`config.mk`:
```
export PLATFORM = ihp-sg13g2
export DESIGN_NAME = stop_com_align_flat
export DESIGN_NICKNAME = d
export VERILOG_FILES = /design/src/rtl/stop_com_align_if.sv /design/src/rtl/stop_com_align.sv /design/src/flat_wrapper.sv
export SDC_FILE = /design/constraint.sdc
export NUM_CORES = 1
export LEC_CHECK = 0
export BUFFER_PORTS_ARGS = -buffer_cell sg13g2_buf_2
export CAP_MARGIN = 5
export CORE_AREA = 18 18 81 84
export CTS_CLUSTER_DIAMETER = 40
export CTS_CLUSTER_SIZE = 7
export DETAILED_ROUTE_END_ITERATION = 16
export DIE_AREA = 0 0 99 102
export PLACE_DENSITY = 0.71
export SETUP_SLACK_MARGIN = 0.02
export SLEW_MARGIN = 30
export SYNTH_ARGS = -nofsm -noshare
export SYNTH_HDL_FRONTEND = slang
export SYNTH_SLANG_ARGS = --single-unit
```
`constraint.sdc`:
```
create_clock -name clk32f -period 2.2 [get_ports clk32f]
set_input_delay 0.33 -clock clk32f [delete_from_list [all_inputs] [get_ports clk32f]]
set_output_delay 0.33 -clock clk32f [all_outputs]
set_load 0.01 [all_outputs]
```
`src/rtl/stop_com_align_if.sv`:
```
// Serial link bundle between the IDLE/COM serializer and the comma aligner.
// master drives the bitstream; slave returns aligned bytes and link status.
interface stop_com_align_if;
  logic       data_in;
  logic [7:0] data_out;
  logic       valid_out;
  logic       active;

  modport master (
    output data_in,
    input  data_out,
    input  valid_out,
    input  active
  );

  modport slave (
    input  data_in,
    output data_out,
    output valid_out,
    output active
  );
endinterface

```
`src/rtl/stop_com_align.sv`:
```
// Comma-based byte aligner: bit-slides onto COM_BYTE, requires N_COM aligned commas,
// then delivers every non-comma byte at its boundary until the next reset.
module stop_com_align #(
  parameter logic [7:0]  COM_BYTE = 8'hBC,
  parameter int unsigned N_COM    = 4
) (
  input logic              clk32f,
  input logic              reset,
  stop_com_align_if.slave  io_bus
);

  typedef enum logic [1:0] {
    StSearch = 2'd0,
    StAlign  = 2'd1,
    StLocked = 2'd2
  } state_e;

  localparam logic [2:0] NComW = 3'(N_COM);

  state_e     r_state;
  logic [7:0] r_sr;
  logic [2:0] r_bc;
  logic [2:0] r_cc;
  logic [7:0] r_data;
  logic       r_valid;
  logic       r_active;

  state_e     w_state_d;
  logic [2:0] w_bc_d;
  logic [2:0] w_cc_d;
  logic [7:0] w_data_d;
  logic       w_valid_d;
  logic       w_active_d;

  logic [7:0] w_win;
  logic       w_is_com;
  logic       w_boundary;
  logic [2:0] w_cc_inc;

  // The window includes the bit being sampled so a byte is acted on in the same edge.
  assign w_win      = {r_sr[6:0], io_bus.data_in};
  assign w_is_com   = (w_win == COM_BYTE);
  assign w_boundary = (r_bc == 3'd7);
  assign w_cc_inc   = r_cc + 3'd1;

  always_comb begin
    w_state_d = r_state;
    w_bc_d    = r_bc;
    w_cc_d    = r_cc;
    w_data_d  = r_data;
    w_valid_d = r_valid;

    case (r_state)
      StSearch: begin
        w_bc_d    = 3'd0;
        w_cc_d    = 3'd0;
        w_data_d  = 8'h00;
        w_valid_d = 1'b0;
        if (w_is_com) begin
          w_cc_d    = 3'd1;
          w_state_d = (NComW == 3'd1) ? StLocked : StAlign;
        end
      end

      StAlign: begin
        w_bc_d    = r_bc + 3'd1;
        w_data_d  = 8'h00;
        w_valid_d = 1'b0;
        if (w_boundary) begin
          if (w_is_com) begin
            w_cc_d = w_cc_inc;
            if (w_cc_inc == NComW) begin
              w_state_d = StLocked;
            end
          end else begin
            // Drop back to bit-sliding; the failed byte is not re-scanned as a whole.
            w_state_d = StSearch;
            w_cc_d    = 3'd0;
            w_bc_d    = 3'd0;
          end
        end
      end

      StLocked: begin
        w_bc_d = r_bc + 3'd1;
        if (w_boundary) begin
          if (w_is_com) begin
            w_valid_d = 1'b0;
          end else begin
            w_data_d  = w_win;
            w_valid_d = 1'b1;
          end
        end
      end

      default: begin
        w_state_d = StSearch;
        w_bc_d    = 3'd0;
        w_cc_d    = 3'd0;
        w_data_d  = 8'h00;
        w_valid_d = 1'b0;
      end
    endcase

    w_active_d = (w_state_d == StLocked);
  end

  always_ff @(posedge clk32f or negedge reset) begin
    if (!reset) begin
      r_state  <= StSearch;
      r_sr     <= 8'h00;
      r_bc     <= 3'd0;
      r_cc     <= 3'd0;
      r_data   <= 8'h00;
      r_valid  <= 1'b0;
      r_active <= 1'b0;
    end else begin
      r_state  <= w_state_d;
      r_sr     <= w_win;
      r_bc     <= w_bc_d;
      r_cc     <= w_cc_d;
      r_data   <= w_data_d;
      r_valid  <= w_valid_d;
      r_active <= w_active_d;
    end
  end

  assign io_bus.data_out  = r_data;
  assign io_bus.valid_out = r_valid;
  assign io_bus.active    = r_active;

endmodule

```
`src/flat_wrapper.sv`:
```
// flat-port wrapper written by rule: the top's interface ports become plain ports
module stop_com_align_flat 
#(
  parameter logic [7:0]  COM_BYTE = 8'hBC,
  parameter int unsigned N_COM    = 4
)
  (clk32f, reset, io_bus_data_in, io_bus_data_out, io_bus_valid_out, io_bus_active);
  stop_com_align_if io_bus_i ();
  input logic clk32f;
  input logic reset;
  input wire logic [$bits(io_bus_i.data_in)-1:0] io_bus_data_in;
  output wire logic [$bits(io_bus_i.data_out)-1:0] io_bus_data_out;
  output wire logic [$bits(io_bus_i.valid_out)-1:0] io_bus_valid_out;
  output wire logic [$bits(io_bus_i.active)-1:0] io_bus_active;
  assign io_bus_i.data_in = io_bus_data_in;
  assign io_bus_data_out = io_bus_i.data_out;
  assign io_bus_valid_out = io_bus_i.valid_out;
  assign io_bus_active = io_bus_i.active;
  stop_com_align #(.COM_BYTE(COM_BYTE), .N_COM(N_COM)) u_core (.clk32f(clk32f), .reset(reset), .io_bus(io_bus_i));
endmodule
```
==> out/metrics.cfg, run 1 <==
[worst_hold_path]
hold_class=flip-flop to flip-flop
hold_start=u_core.r_sr[4]

[die]
die_w_um=99
taps=0
pin_count=13
rows=17
start_util_pct=46.5
dieArea_um2=10100
die_h_um=102
coreArea_um2=4010

[power]
pwr-share-seq_pct=80.2
netSwitchingPower_uw=100
power_frac_comb_pct=2.8
internal_power_uw=647
switching_share_pct=13.4
power_density_nw_per_um2=372
finalPower_uw=748
cellLeakagePower_nw=129
ir_drop_mv=1.44
clkPwrFrac_pct=17.1

[place]
placedCellCount=109
gp_congestion=0.456
io_buffers=12
hpwl_um=1950

[worst_setup_path]
critical_path.max_fanout=8
cp.required_ns=2.27
crit_end=u_core.io_bus.active
worst_r2r_endpoint=u_core.io_bus.active
crit_slowest_cell=or3_2
rr_startpoint=u_core.r_sr[4]
start_kind=flip-flop
cpPeakStageDelay_ns=0.21
rrSetupSlack_ns=1.14
endpoint_kind=flip-flop
path_cells=nor2b_1 -> nand4_1 -> buf_1 -> or3_2 -> o21ai_1
reg2regPathDepth=5
worstPathArrival_ns=1.13
path_class=flip-flop to flip-flop
cp-startpoint=u_core.r_sr[4]

[final_layout]
n_antenna_cell=0
syn2layout_area_growth_pct=7.78
final_nets=119
final_layout_size_suffix_gt1_share_pct=21.1
most-common-layout-cells=dfrbpq_1 (24), buf_2 (17), nand2_1 (10), nand3_1 (10), o21ai_1 (10)
final_cells=114
layout_commonest_cell=dfrbpq_1

[logic_synthesis]
yosys_warnings=1
synth_top_area_share_pct=63.0
yosys_register_bits=24
avgSynthCellArea_um2=19.8
netlist_area_um2=1870
yosysSeqAreaShare_pct=63.0
synth_area_leader_cell=dfrbpq_1
syn_inst=94
synthTopCellsByArea=dfrbpq_1 (63%), nand3_1 (4.9%), o21ai_1 (4.9%)
synth_nets=97
synth_cell_type_count=23

[clock_tree]
post-cts-setup-buffers=0
cts_root_buffer=buf_2
cts_buffer_depth=2
htree_levels=2
cts-resized-gates=0
cts_made_buffers=5
clock_latency_ns=0.19
cts_tree=built
holdBufCountCts=0
cts.clk_slew.worst_paths_ns=0.07
clock_sinks=24

[routing]
wl_metal2_um=1400
ant_nets=0
vias=688
wl_metal4_um=8
wl_metal3_um=1180
first_pass_iters=3
wire_per_inst_um=22.7
viasPerCell=6.04
wl_um=2590
drc=0
drt-initial-drc-count=47

[global_route]
grt_pass1_vias=782
grt_start_max_net_pins=9
antenna_found_initial=0
grt_overflow=0
grt_pass1_wl_um=4490
track_usage_pct=4.12

[timing]
worstMarginPinSlew_ns=0.239
post-route-min-period_ns=1.06
tns_ns=0
setup_viol=0
hold_violations=0
fmax_mhz=946
fin_worst_skew_ns=0.00614
final-max-slew-violation-count=0
slew-limit-headroom_pct=90.5
rsz0062_at_grt=false
drv_fanout=0
min_period_over_period_pct=48.0

[status]
status=finished clean

[job]
maxCapViolCount=0

## Yosys cell counts (all sizes together)
cell type  count
or4            3
or2            1
a21o           3
dfrbpq        24
xnor2          1
or3            2
nand3         10
buf            3
nand2b         2
a21oi          5
and3           1
nor2b          3
nor2           2
nor4           1
nand4          1
xor2           1
inv            9
nand2         10
and2           2
o21ai         10
## logic make-up (layout without fill, tap and decap cells)
group           after synthesis  count (layout)  synth area share (%)
simple gates                 38              38                  20.6
flops                        24              24                  63.0
compound gates               18              18                  9.34
xor+xnor                      2               2                  1.56
buf+inv                      12              32                  5.45
## worst max-delay path, delay by kind of cell (launching register included)
| family | cells | cell delay, ns |
|---|---|---|
| AND/OR/NAND/NOR | 3 | 0.49 |
| flip-flops | 1 | 0.20 |
| AO/OA/AOI/OAI | 1 | 0.08 |
| buffers and inverters | 1 | 0.18 |
## power groups by stage
stage	clock, mW	combinational (mW)	sequential (mW)
after floorplan	0	0.0105	0.609
after global placement	0	0.0204	0.610
after detailed placement	0	0.0210	0.610
after CTS	0.136	0.0210	0.599
after global routing	0.152	0.0236	0.599
final	0.128	0.0206	0.599
## layout make-up
class,count,area (um2)
clock buffers,5,45.4
fillers,252,2000
inverters,9,49.0
multi-input cells,58,588
flip-flops and latches,24,1180
repair buffers,18,152
## state kept, by name (all words and copies together) (netlist names)
name / flops
u_core.io_bus.valid_out: 1
u_core.io_bus.active: 1
u_core.r_state: 1
u_core.r_cc: 3
u_core.r_bc: 3
u_core.r_sr: 7
u_core.io_bus.data_out: 8
## stage by stage
stage          worst slack (ns)  cell area, um2  util (%)  hold WS (ns)
5_1_grt                    1.02            2010      50.1         0.201
2_1_floorplan              1.23            1870         -         0.201
3_3_place_gp               1.04            1970      49.0         0.205
4_1_cts                    1.13            2010      50.1         0.224
3_5_place_dp              0.985            1970      49.0         0.210
6_report                   1.14            2010      50.1         0.225
## how the worst min path moves through the flow
stage	slack (ns)	to	cells past startpoint
5_1_grt	0.20	u_core.r_sr[0]	1
2_1_floorplan	0.20	u_core.r_sr[2]	0
6_report	0.22	u_core.r_sr[5]	0
3_5_place_dp	0.21	u_core.r_sr[5]	0
3_3_place_gp	0.20	u_core.r_sr[5]	0
4_1_cts	0.22	u_core.r_sr[0]	1
## per-layer routing
layer / share of wire [%] / global-route usage [%] / vias up
Metal5: 0 / 0 / -
Metal1: - / - / 379
Metal2: 54 / 9.97 / 305
Metal3: 46 / 6.80 / 4
Metal4: 0.31 / 0 / 0
(Power assumes the default switching activity.)
==> inputs of run 2 (changes only) <==
ABC_AREA = 1   (was not set)
PLACE_DENSITY = 0.72   (was 0.71)
clock period = 1 ns   (was 2.2 ns; I/O delays follow)
==> run 2 against run 1 <==
  * Sequential power increased by 110%
  * Synthesized cell count increased by 12%
  * Area after synthesis increased by 2.3%
  * Largest cell class unchanged
  * Largest power group unchanged
  * Sequential share of layout area decreased by 3.4 points
  * Clock skew decreased by 0.0025 ns
  * Non-clock buffer count increased by 4
  * Die area unchanged
==> out/metrics.cfg, run 2 <==
[timing]
slew-limit-headroom_pct=93.1  ; +2.6 points
rsz0062_at_grt=false
fin_worst_skew_ns=0.00361  ; -0.00253 ns
final-max-slew-violation-count=0  ; unchanged
min_period_over_period_pct=90.1  ; +42 points
hold_violations=0  ; unchanged
fmax_mhz=1110  ; +17%
post-route-min-period_ns=0.901  ; -0.156 ns
worstMarginPinSlew_ns=0.174  ; -0.0647 ns
drv_fanout=0  ; unchanged
setup_viol=0  ; unchanged
tns_ns=0  ; unchanged

[final_layout]
layout.area.seq_um2=1180  ; +0.31%
fillers=231  ; -8.3%
final_layout_size_suffix_gt1_share_pct=30.8  ; +9.7 points
largest_register_ffs=8  ; unchanged
finish.utilization_pct=53.3  ; +3.2 points
syn2layout_area_growth_pct=12.1
final_nets=135  ; +13%
most-common-layout-cells=nand2_1 (22), dfrbpq_1 (22), buf_2 (20)
n_antenna_cell=0  ; unchanged
multi_input_area_um2=626  ; +6.5%

[logic_synthesis]
synthTopCellsByArea=dfrbpq_1 (62%), nand2_1 (8.4%), nand3_1 (5.7%)
synth_common_cells=dfrbpq_1 (24), nand2_1 (22), nand3_1 (12)
synth_cell_type_count=18  ; -22%
yosys_register_bits=24  ; unchanged
synth_area_leader_cell=dfrbpq_1
netlist_area_um2=1910  ; +2.3%
synth_top_area_share_pct=61.6  ; -1.4 points
syn_inst=105  ; +12%
yosysMostFrequentCell=dfrbpq_1
yosys_warnings=1  ; unchanged
avgSynthCellArea_um2=18.2  ; -8.4%
synth-main-ff-cell=dfrbpq_1
synth_nets=108  ; +11%
yosysSeqAreaShare_pct=61.6  ; -1.4 points

[clock_tree]
cts_made_buffers=5  ; unchanged
cts_buffer_depth=2  ; unchanged
cts_root_buffer=buf_2
htree_levels=2  ; unchanged
clock_sinks=24  ; unchanged
holdBufCountCts=0  ; unchanged
cts_tree=built
cts.clk_slew.worst_paths_ns=0.06  ; about the same
clock_latency_ns=0.20  ; about the same

[worst_setup_path]
crit_slowest_cell=dfrbpq_1
path_cells=nand3_1 -> buf_1 -> a21oi_1 -> inv_1 -> nand2_1 -> nand2_1
start_kind=flip-flop
rrSetupSlack_ns=0.1  ; -1.04 ns
cp.required_ns=1.09  ; -1.18 ns
worst-path-buf-inv=2  ; +1
worstPathArrival_ns=0.99  ; -0.14 ns
path_class=flip-flop to flip-flop
endpoint_kind=flip-flop
crit_top_cell=nand2_1
cpPeakStageDelay_ns=0.21  ; about the same
path_delay_family=simple AND/OR/NAND/NOR gates
critical_path.max_fanout=4  ; -4

[die]
die_w_um=99  ; unchanged
start_util_pct=47.6  ; +1.1 points
taps=0  ; unchanged
dieArea_um2=10100  ; unchanged
rows=17  ; unchanged
die_h_um=102  ; unchanged
pin_count=13  ; unchanged
coreArea_um2=4010  ; unchanged

[routing]
vias=766  ; +11%
first_pass_iters=4  ; +1
ant_nets=0  ; unchanged
drt-initial-drc-count=51  ; +8.5%
wl_um=2840  ; +9.7%
wire_per_inst_um=21.9  ; -3.8%
drc=0  ; unchanged
viasPerCell=5.89  ; -2.4%

[global_route]
grt_overflow=0  ; unchanged
grt_pass1_wl_um=4850  ; +8.0%
track_usage_pct=4.48  ; +0.37 points
grt_start_max_net_pins=9  ; unchanged
antenna_found_initial=0  ; unchanged
grt_pass1_vias=844  ; +7.9%

[power]
ir_drop_mv=3.20  ; +120%
power_density_nw_per_um2=756  ; +100%
cellLeakagePower_nw=127  ; -1.3%

[place]
gp_congestion=0.446  ; -2.3%
hpwl_um=2240  ; +14%
io_buffers=12  ; unchanged

[status]
status=finished clean

[worst_hold_path]
hold_class=input pin to flip-flop

[job]
maxCapViolCount=0  ; unchanged

==> run 2: cell types whose count changed after synthesis, sizes merged, moves of 2 or more <==
cell    previous run  this run
nor2               2        12
a21o               3         0
or4                3         0
or3                2         0
nand2b             2         0
nand4              1         8
nand2             10        29
nor3               0         2
nand3             10        12
o21ai             10         1
a21oi              5         2
and2               2         0
==> run 2: where the power goes <==
part | total (mW) | internal (mW) | switching (mW)
clock network | 0.278 | 0.0998 | 0.178
logic | 0.0561 | 0.0241 | 0.0319
registers | 1.28 | 1.27 | 0.0146
total | 1.62 | 1.39 | 0.224
==> run 2: kinds of logic (layout without fill, tap and decap cells) <==
family	count (synthesis)	in the layout	synth area share (%)
AOI/OAI and AO/OA	3	3	1.43
xor gates and xnor gates	2	2	1.52
buffers and inverters	11	36	5.61
DFF	24	24	61.6
and+or+nand+nor	65	65	29.8
==> run 2: final cells by class <==
type / instances / area share, %
flip-flops and latches: 24 / 55.1
multi-input cells: 70 / 29.3
repair buffers: 22 / 10.3
inverters: 9 / 3.22
clock buffers: 5 / 2.12
==> run 2: through the flow <==
step / hold slack, ns / setup slack, ns / instance area, um2 / total power [mW] / cells
detailed placement: 0.223 / 0.0943 / 2080 / 1.36 / 124
finish: 0.0715 / 0.0987 / 2140 / 1.62 / 130
CTS: 0.0626 / 0.0775 / 2130 / 1.63 / 129
global route: 0.0426 / 0.0174 / 2140 / 1.67 / 130
global placement: 0.224 / 0.145 / 2080 / 1.36 / 124
floorplan: 0.182 / 0.199 / 1910 / 1.32 / 105
==> run 2: final timing paths <==
check,startpoint,to,depth (start not counted)
max,u_core.r_bc[1],u_core.r_cc[1],6
min,io_bus_data_in,u_core.r_sr[0],1
max in group asynchronous,reset,u_core.io_bus.data_out[7],3
min reg2reg,u_core.r_sr[4],u_core.r_sr[5],0
min in group asynchronous,reset,u_core.r_cc[1],1
max reg2reg,u_core.r_bc[1],u_core.r_cc[1],6
==> run 2: routing by layer <==
| metal | vias up | global-route usage [%] | wire length [um] |
|---|---|---|---|
| Metal1 | 417 | - | - |
| Metal5 | - | 0 | 0 |
| Metal4 | 0 | 0 | 50 |
| Metal3 | 14 | 6.99 | 1130 |
| Metal2 | 335 | 11.4 | 1660 |
==> run 2: repair_timing <==
action | in CTS | in global routing
endpoints found under the hold margin | 0 | 0
gates resized for setup | 0 | 3
setup buffers | 0 | 1
setup endpoints to repair | 0 | 6
